### src/rtl/seg_scan_ctrl.sv
// Scan controller for an N-digit common-anode 7-seg display sharing one decoder.
// Ports: clk, rst (async, high), en, load, value -> dec_code; dec_seg -> seg, digit_an, frame_done.
// Optional LEADING_ZERO_BLANK_EN: digits above the highest nonzero nibble stay dark.
module seg_scan_ctrl #(
  parameter int NUM_DIGITS  = 4,
  parameter int PRESCALE    = 50000,
  parameter int DEAD_CYCLES = 16
) (
  input  logic                    clk,
  input  logic                    rst,
  input  logic                    en,
  input  logic                    load,
  input  logic [4*NUM_DIGITS-1:0] value,
  output logic [3:0]              dec_code,
  input  logic [6:0]              dec_seg,
  output logic [6:0]              seg,
  output logic [NUM_DIGITS-1:0]   digit_an,
  output logic                    frame_done
);

  localparam int CW = $clog2(PRESCALE);
  localparam int IW = (NUM_DIGITS > 1) ? $clog2(NUM_DIGITS) : 1;
  localparam int VW = 4 * NUM_DIGITS;
  localparam logic [CW-1:0] CNT_LAST = CW'(PRESCALE - 1);
  localparam logic [CW-1:0] CNT_DEAD = CW'(DEAD_CYCLES - 1);
  localparam logic [IW-1:0] IDX_LAST = IW'(NUM_DIGITS - 1);

  typedef enum logic [1:0] {
    IDLE,
    BLANK,
    DRIVE
  } state_t;

  state_t          state, state_n;
  logic [CW-1:0]   cnt, cnt_n;
  logic [IW-1:0]   idx, idx_n;
  logic            frame_start;
  logic [VW-1:0]   pending, active;
  logic            digit_on;
  logic            show_n;
  logic [6:0]      seg_n;
  logic [NUM_DIGITS-1:0] an_n;
  logic            fd_n;

  assign dec_code = active[4*idx +: 4];

  always_comb begin
    state_n     = state;
    cnt_n       = cnt;
    idx_n       = idx;
    frame_start = 1'b0;
    if (!en) begin
      state_n = IDLE;
      cnt_n   = '0;
      idx_n   = '0;
    end else begin
      unique case (state)
        IDLE: begin
          state_n     = BLANK;
          cnt_n       = '0;
          idx_n       = '0;
          frame_start = 1'b1;
        end
        BLANK: begin
          cnt_n = cnt + 1'b1;
          if (cnt == CNT_DEAD) state_n = DRIVE;
        end
        DRIVE: begin
          if (cnt == CNT_LAST) begin
            state_n = BLANK;
            cnt_n   = '0;
            if (idx == IDX_LAST) begin
              idx_n       = '0;
              frame_start = 1'b1;
            end else begin
              idx_n = idx + 1'b1;
            end
          end else begin
            cnt_n = cnt + 1'b1;
          end
        end
        default: begin
          state_n = IDLE;
          cnt_n   = '0;
          idx_n   = '0;
        end
      endcase
    end
  end

`ifdef LEADING_ZERO_BLANK_EN
  logic [IW-1:0] top;
  always_comb begin
    top = '0;
    for (int k = 1; k < NUM_DIGITS; k++)
      if (active[4*k +: 4] != 4'h0) top = IW'(k);
    digit_on = (idx_n <= top);
  end
`else
  assign digit_on = 1'b1;
`endif

  // Outputs are registered from the next state so anode, segments
  // and frame_done all line up with the slot the FSM is in.
  // active is stable whenever state_n is DRIVE, so digit_on is valid.
  always_comb begin
    show_n = (state_n == DRIVE) && digit_on;
    seg_n  = show_n ? dec_seg : 7'h7F;
    for (int k = 0; k < NUM_DIGITS; k++)
      an_n[k] = !(show_n && (idx_n == IW'(k)));
    fd_n = (state_n == DRIVE) && (idx_n == IDX_LAST)
        && (cnt_n == CNT_LAST);
  end

  always_ff @(posedge clk or posedge rst) begin
    if (rst) begin
      state      <= IDLE;
      cnt        <= '0;
      idx        <= '0;
      pending    <= '0;
      active     <= '0;
      seg        <= 7'h7F;
      digit_an   <= '1;
      frame_done <= 1'b0;
    end else begin
      state      <= state_n;
      cnt        <= cnt_n;
      idx        <= idx_n;
      seg        <= seg_n;
      digit_an   <= an_n;
      frame_done <= fd_n;
      if (load) pending <= value;
      if (frame_start) active <= load ? value : pending;
    end
  end

endmodule
### config.mk
export PLATFORM = asap7
export DESIGN_NAME = seg_scan_ctrl
export DESIGN_NICKNAME = d
export VERILOG_FILES = /design/src/rtl/seg_scan_ctrl.sv
export SDC_FILE = /design/constraint.sdc
export NUM_CORES = 1
export LEC_CHECK = 0
export CORE_MARGIN = 0.75
export CORE_UTILIZATION = 39
export CORNER = BC
export CTS_CLUSTER_DIAMETER = 30
export DETAILED_ROUTE_END_ITERATION = 7
export DONT_BUFFER_PORTS = 1
export SYNTH_ARGS = -nofsm -noshare
export SYNTH_HDL_FRONTEND = slang
export SYNTH_SLANG_ARGS = --single-unit
### constraint.sdc
# times in ps, capacitances in fF
create_clock -name clk -period 279 [get_ports clk]
set_input_delay 55.8 -clock clk [delete_from_list [all_inputs] [get_ports clk]]
set_output_delay 55.8 -clock clk [all_outputs]
set_load 2 [all_outputs]
# Word level (Yosys, flattened, before mapping)

Cells that the tools add are included.

Register bits after elaboration: 64
Bits of input ports: 27
Output and inout bits: 16
Logic and storage cells: 49

Add/sub/neg operators: 2
Equal/unequal tests: 10
Shifts and indexed selects: 1
Mux-type cells: 17
Reductions and logical operators: 11

Operator list:

| cell                                                                   | count |
|---|---|
| 16-bit two-way mux                                                     | 3 |
| 16-bit equality test, second input constant                            | 2 |
| 16-bit one-hot mux with 2 select lines                                 | 1 |
| 16-bit by 1-bit adder with 16-bit output, second input constant        | 1 |
| 16-bit by 4-bit equality test with 1-bit output, second input constant | 1 |
| 16-bit by 5-bit variable part select with 4-bit output                 | 1 |
| 2-bit two-way mux                                                      | 6 |
| 2-bit equality test, second input constant                             | 5 |
| 7-bit two-way mux                                                      | 1 |
| 2-bit one-hot mux with 3 select lines                                  | 1 |
| 1-bit logical AND                                                      | 5 |
| 2-bit by 1-bit equality test with 1-bit output, second input constant  | 2 |
| 1-bit logical NOT                                                      | 4 |
| 2-bit logical NOT                                                      | 2 |
| 2-bit one-hot mux with 2 select lines                                  | 1 |
| 1-bit two-way mux                                                      | 3 |
| 2-bit by 1-bit adder with 2-bit output, second input constant          | 1 |
| 1-bit one-hot mux with 2 select lines                                  | 1 |

# Logic depth before layout (Yosys ltp)

Gate-level depths: netlist of run 1.

Word-level depth: 8
Mapped depth: 8
Gate-level depth less buffers: 7

# Worst setup path after synthesis of run 1

Ideal clock, no wire load.

Path kind: flip-flop to flip-flop
Start point: register cnt[1]
End point: register cnt[15]
Library setup time: 14.6 ps
Arrival: 244.1 ps
Data required time: 264.4 ps
Path slack: 20.3 ps
Cell stages (with the launch flop): 8
Buffers on the path: 1
Clock period less this slack: 258.7 ps
Cells stage by stage: DFFASRHQNx1 OR5x1 OR5x1 OR4x1 BUFx3 OR4x1 XNOR2x1 AND2x4

Cells in the longest elaborated chain, start to end: 4
Elaborated cells between the ends (all ways): 5
Those cells by class: 1 x add/sub; 1 x eq/ne; 3 x mux

Ends and longest elaborated chain:

| element                                                                          | line       | source |
|---|---|---|
| start: declaration                                                               | 35         | `logic [CW-1:0] cnt, cnt_n;` |
| start signal: assignment                                                         | 127        | `cnt <= cnt_n;` |
| 16-bit by 1-bit adder with 16-bit output or 16-bit equality test (tied branches) | 65, 79, 69 |  |
| 16-bit two-way mux                                                               | 69         | `if (cnt == CNT_LAST) begin` |
| 16-bit one-hot mux with 2 select lines *                                         | 57         | `unique case (state)` |
| 16-bit two-way mux *                                                             | 52         | `if (!en) begin` |
| net cnt_n[15]                                                                    | 35         |  |

The timed path passes the listed nets; every way through them passes the cells marked *.
A chain may end at the register's enable or synchronous reset.

# Final worst setup path of run 1

Start point: register cnt[3]
End point: register cnt[15]

The elaborated chain is that of the path after synthesis.

==> results.json, run 1 <==
{
  "synth_common_cells": "DFFASRHQNx1 (64), NAND2x1 (34), INVx1 (28)",
  "core-area_um2": 113,
  "cts_resized": 0,
  "grt_max_degree": 34,
  "h-tree-depth": 3,
  "p_per_area_nw_per_um2": 12700,
  "gpl.final_weighted_congestion": 0.542,
  "clkSinkCount": 64,
  "postRouteAntennaNets": 0,
  "cts_setup_buffers": 0,
  "yosysSeqAreaShare": 0.542,
  "synthArstFlopShare": 1.00,
  "dp_hpwl_um": 529,
  "drt_iter0_markers": 57,
  "hold_viol_final": 0,
  "cp_max_fo": 7,
  "cts_buffers": 9,
  "hold_buffers": 0,
  "wl_m4_um": 58,
  "cp.arrival_ps": 289,
  "drive_above_1_share": 0.228,
  "swShare": 0.264,
  "crit_chain": "OR5x1, OR5x1, OR4x1, OR4x1, XNOR2x1, AND2x4",
  "p_switching_mw": 0.174,
  "gr-total-overflow": 0,
  "yosysWarningCount": 1,
  "portBuffers": 0,
  "die_h_um": 12.2,
  "fin_util": 0.461,
  "diodes": 0,
  "die_area_um2": 149,
  "cap_violations": 0,
  "grt_usage": 0.0632,
  "max_freq_mhz": 3900,
  "grt_pass1_vias": 2496,
  "path_clk_slew_ps": 15,
  "drc": 0,
  "crit_path_end_kind": "register",
  "worst_slew_pin_slew_ps": 125,
  "netlist_area_um2": 44.7,
  "syn2layout_area_growth_pct": 16.0,
  "min_period_ps": 256,
  "m2_length_um": 296,
  "route.vias.total": 2720,
  "maxSlewHeadroom": 0.608,
  "crit_type": "register to register",
  "setup_viol": 0,
  "drv_slew": 0,
  "internal-power_mw": 0.486,
  "outcome": "finished clean",
  "p_leak_nw": 24.5,
  "ys_seq_elements": 64,
  "synth_top_area_cell": "DFFASRHQNx1",
  "routed_wl_um": 734,
  "ys.flop_type": "DFFASRHQNx1",
  "post_drt_wl_per_cell_um": 1.63,
  "cpPeakStageDelay_ps": 52,
  "syn_area_per_cell_um2": 0.152,
  "yosysUniqueCellTypes": 26,
  "grt_pass1_wl_um": 1210,
  "comb_power_share": 0.116,
  "rows": 39,
  "dr_wl_m3_um": 346,
  "finalCritPeriodShare": 0.919,
  "vias_per_cell": 6.04,
  "cts_root_buf": "BUFx4",
  "synth_most_common_cell": "DFFASRHQNx1",
  "p_clk_frac": 0.431,
  "clock_latency_ps": 45,
  "rsz0062_at_grt": "false",
  "cp_slowest_cell": "DFFASRHQNx1",
  "finClkSkew_ps": 2.48,
  "synth_cells": 294,
  "p_seq_frac": 0.452,
  "clk_path_buf_depth": 2,
  "synth_area_leaders": "DFFASRHQNx1 (54%), NAND2x1 (6.6%), OA21x2 (4.8%)",
  "layout.nets": 395,
  "synth_top_area_share": 0.542,
  "required_ps": 311,
  "final.setup.tns_ps": 0,
  "die_width_um": 12.2,
  "cts_tree": "built",
  "io_pins": 43,
  "hold_class": "input port to register",
  "initial_utilization": 0.397,
  "max-vdd-ir-drop_v": 0.00546,
  "dr.pass1.iters": 2,
  "startpoint_type": "register"
}
## sequential cells by signal, indices dropped and copies added (netlist names)
register    count
idx             2
cnt            16
pending        16
frame_done      1
seg             7
digit_an        4
active         16
state           2
## cell families (layout without fill, tap and decap cells)
kind of cell | after synthesis | after routing | synth area share
AOI/OAI and AO/OA | 59 | 59 | 0.134
DFF | 64 | 64 | 0.542
other | 1 | 64 | 0.000978
xor gates and xnor gates | 5 | 5 | 0.0182
buffers and inverters | 43 | 58 | 0.0538
and+or+nand+nor | 122 | 122 | 0.251
## critical path: cells and delay by family, from the launching register on
family           cells  cell delay, ps
AND/OR/NAND/NOR      5             179
flip-flops           1              52
XOR/XNOR             1              12
## worst paths after layout
path | startpoint | end | slack [ps] | cells after the start
worst min register to register | active[8] | active[8] | 48 | 2
worst min-delay path | en | idx[0] | 10 | 1
worst max register to register | cnt[3] | cnt[15] | 23 | 6
max in group asynchronous | rst | pending[13] | 186 | 2
min in group asynchronous | rst | pending[12] | 16 | 1
worst max-delay path | cnt[3] | cnt[15] | 23 | 6
## layer usage
| metal | GRT usage | share of wire | vias up |
|---|---|---|---|
| M7 | 0 | 0 | - |
| M6 | 0 | 0 | 0 |
| M5 | 0.0266 | 0.044 | 0 |
| M4 | 0.0251 | 0.079 | 30 |
| M3 | 0.117 | 0.47 | 115 |
| M2 | 0.144 | 0.40 | 1521 |
| M1 | - | - | 1054 |
## power by group through the flow
stage	clock network, mW	logic (mW)	registers [mW]
3_3_place_gp	0	0.0765	0.306
3_5_place_dp	0	0.0768	0.305
2_1_floorplan	0	0.0743	0.305
5_1_grt	0.299	0.0812	0.300
4_1_cts	0.290	0.0772	0.299
6_report	0.285	0.0767	0.299
## area by class of cell
| class | instances | area [um2] |
|---|---|---|
| clock inverters | 1 | 0.0875 |
| flip-flops and latches | 64 | 24.3 |
| inverters | 28 | 1.24 |
| fillers | 584 | 60.7 |
| multi-input cells | 186 | 18.0 |
| well taps | 78 | 2.27 |
| repair buffers | 15 | 1.37 |
| clock buffers | 14 | 1.85 |
| tie cells | 64 | 2.80 |
## stage by stage
step                      worst slack [ps]  power, mW  area, um2  std cells  hold slack [ps]
after floorplan                       20.3      0.379       47.5        357             46.4
after global placement                27.3      0.382       50.0        435             48.2
after detailed placement              26.2      0.382       50.0        435             47.4
after CTS                             22.9      0.666       51.9        450             8.83
after global routing                  17.5      0.680       51.9        450             6.74
final                                 22.6      0.660       51.9        450             9.64
## cell usage in the layout, fill, tap and decap left out, drive strengths merged, types with 4 or more instances in the layout
master,n
NOR2,23
OAI21,9
XOR2,4
AND5,4
DFFASRHQN,64
OR5,4
AO21,22
OR3,7
OA211,6
OA21,21
TIEHI,64
OR4,4
AND3,17
AND4,4
BUF,29
AND2,9
NAND2,34
INV,29
OR2,14
Power figures use the tool's default switching activity.
==> inputs of run 2 (changes only) <==
Settings changed: RECOVER_POWER set to 100.
==> run 2 against run 1 <==
Effect of this change: sequential cell count is the same; critical path type unchanged; maximum frequency increased by 0.31%; largest cell class unchanged; global-route usage unchanged; clock skew barely moved; sequential power is essentially flat; non-clock buffer count is the same; clock power barely moved; combinational power is 0.8% lower.
==> results.json, run 2 (same netlist as run 1, synthesis figures left out) <==
{
  "drive_above_1_share": 0.226,
  "finClkSkew_ps": 2.47,
  "vias_per_cell": 6.03,
  "dr.pass1.iters": 3,
  "portBuffers": 0,
  "fin_total_pwr_mw": 0.660,
  "worst_slew_pin_slew_ps": 231,
  "dp_hpwl_um": 529,
  "hold_class": "input port to register",
  "maxSlewHeadroom": 0.279,
  "rsz0062_at_grt": "false",
  "finalCritPeriodShare": 0.916,
  "use_m4": 0.0251,
  "layout.nets": 395,
  "core-area_um2": 113,
  "p_seq_frac": 0.453,
  "crit_chain": "OR5x1, OR5x1, OR4x1, OR4x1, XNOR2x1, AND2x4",
  "die_area_um2": 149,
  "swShare": 0.264,
  "cpPeakStageDelay_ps": 52,
  "cts_root_buf": "BUFx4",
  "route.vias.total": 2714,
  "syn2layout_area_growth_pct": 15.7,
  "cts_buffers": 9,
  "cp_max_fo": 7,
  "outcome": "finished clean",
  "hold_buffers": 0,
  "crit_type": "register to register",
  "p_leak_nw": 24.3,
  "grt_busiest_layer": "M2",
  "multiInputGateArea_um2": 18.0,
  "initial_utilization": 0.397,
  "grt_max_degree": 34,
  "internal-power_mw": 0.485,
  "final.setup.tns_ps": 0,
  "dr_wl_m3_um": 345,
  "routed_wl_um": 732,
  "drt_iter0_markers": 58,
  "top_regs": "active x16, cnt x16, pending x16",
  "comb_power_share": 0.115,
  "cts_resized": 0,
  "cts_setup_buffers": 0,
  "cp.arrival_ps": 288,
  "max-vdd-ir-drop_v": 0.00541,
  "cap_violations": 0,
  "setup_viol": 0,
  "h-tree-depth": 3,
  "max_freq_mhz": 3910,
  "path_clk_slew_ps": 15,
  "mostFrequentLayoutCells": "DFFASRHQNx1 (64), TIEHIx1 (64), NAND2x1 (34), INVx1 (28), NOR2x1 (23)",
  "p_switching_mw": 0.174,
  "rows": 39,
  "rrSetupSlack_ps": 23,
  "grt_pass1_wl_um": 1210,
  "dpl_cell_area_um2": 50.0,
  "postRouteAntennaNets": 0,
  "required_ps": 311,
  "cts_tree": "built",
  "crit_family": "simple AND/OR/NAND/NOR gates",
  "diodes": 0,
  "cp_num_buf_inv": 0,
  "drc": 0,
  "wl_m4_um": 60,
  "die_width_um": 12.2,
  "clk_path_buf_depth": 2,
  "m2_length_um": 294,
  "io_pins": 43,
  "clock_latency_ps": 45,
  "hold_viol_final": 0,
  "die_h_um": 12.2,
  "cp_slowest_cell": "DFFASRHQNx1",
  "fill_cells": 588,
  "crit_path_end_kind": "register",
  "gr-total-overflow": 0,
  "gpl.final_weighted_congestion": 0.542,
  "seq_area_um2": 24.3,
  "grt_usage": 0.0632,
  "grt_pass1_vias": 2496,
  "grtUsagem2": 0.144,
  "drv_slew": 0,
  "stdcell_area_um2": 51.8,
  "p_per_area_nw_per_um2": 12700,
  "post_drt_wl_per_cell_um": 1.63,
  "startpoint_type": "register",
  "min_period_ps": 256,
  "clkSinkCount": 64,
  "p_clk_frac": 0.432,
  "gr-usage-m3": 0.117
}
## run 2: cell types whose count changed in the layout (fill, tap and decap cells not counted)
cell | before | now
BUFx6f | 1 | 0
INVx2 | 1 | 0
BUFx2 | 0 | 5
BUFx3 | 14 | 10
INVx1 | 27 | 28
## run 2: routing by layer
| metal | share of wire | up-vias |
|---|---|---|
| M7 | 0 | - |
| M6 | 0 | 0 |
| M5 | 0.044 | 2 |
| M4 | 0.082 | 30 |
| M3 | 0.47 | 119 |
| M2 | 0.40 | 1509 |
| M1 | - | 1054 |
## run 2: through the flow
stage	worst slack [ps]	instances	util	hold slack (ps)
3_5_place_dp	26.2	435	0.444	47.4
4_1_cts	22.9	450	0.461	8.83
3_3_place_gp	27.3	435	0.444	48.2
6_report	23.3	450	0.460	9.59
5_1_grt	14.4	450	0.460	6.74
2_1_floorplan	20.3	357	-	46.4
## run 2: worst paths after layout
| path | startpoint | to | cells after the start |
|---|---|---|---|
| worst max-delay path | cnt[3] | cnt[15] | 6 |
| worst min-delay path | en | idx[0] | 1 |
| worst max register to register | cnt[3] | cnt[15] | 6 |
| worst min register to register | active[8] | active[8] | 2 |
| max in group asynchronous | rst | active[5] | 2 |
| min in group asynchronous | rst | pending[12] | 1 |
## run 2: cell type report
| class | instances | area share |
|---|---|---|
| Sequential cell | 64 | 0.469 |
| Clock buffer | 14 | 0.0358 |
| Multi-Input combinational cell | 186 | 0.348 |
| Timing Repair Buffer | 15 | 0.0239 |
| Inverter | 28 | 0.0237 |
| Clock inverter | 1 | 0.00169 |
| Tie cell | 64 | 0.0541 |
| Tap cell | 78 | 0.0439 |
## run 2: power by group through the flow
stage	logic (mW)	clock network (mW)	registers (mW)
5_1_grt	0.0806	0.299	0.300
4_1_cts	0.0772	0.290	0.299
3_3_place_gp	0.0765	0	0.306
2_1_floorplan	0.0743	0	0.305
3_5_place_dp	0.0768	0	0.305
6_report	0.0761	0.285	0.299
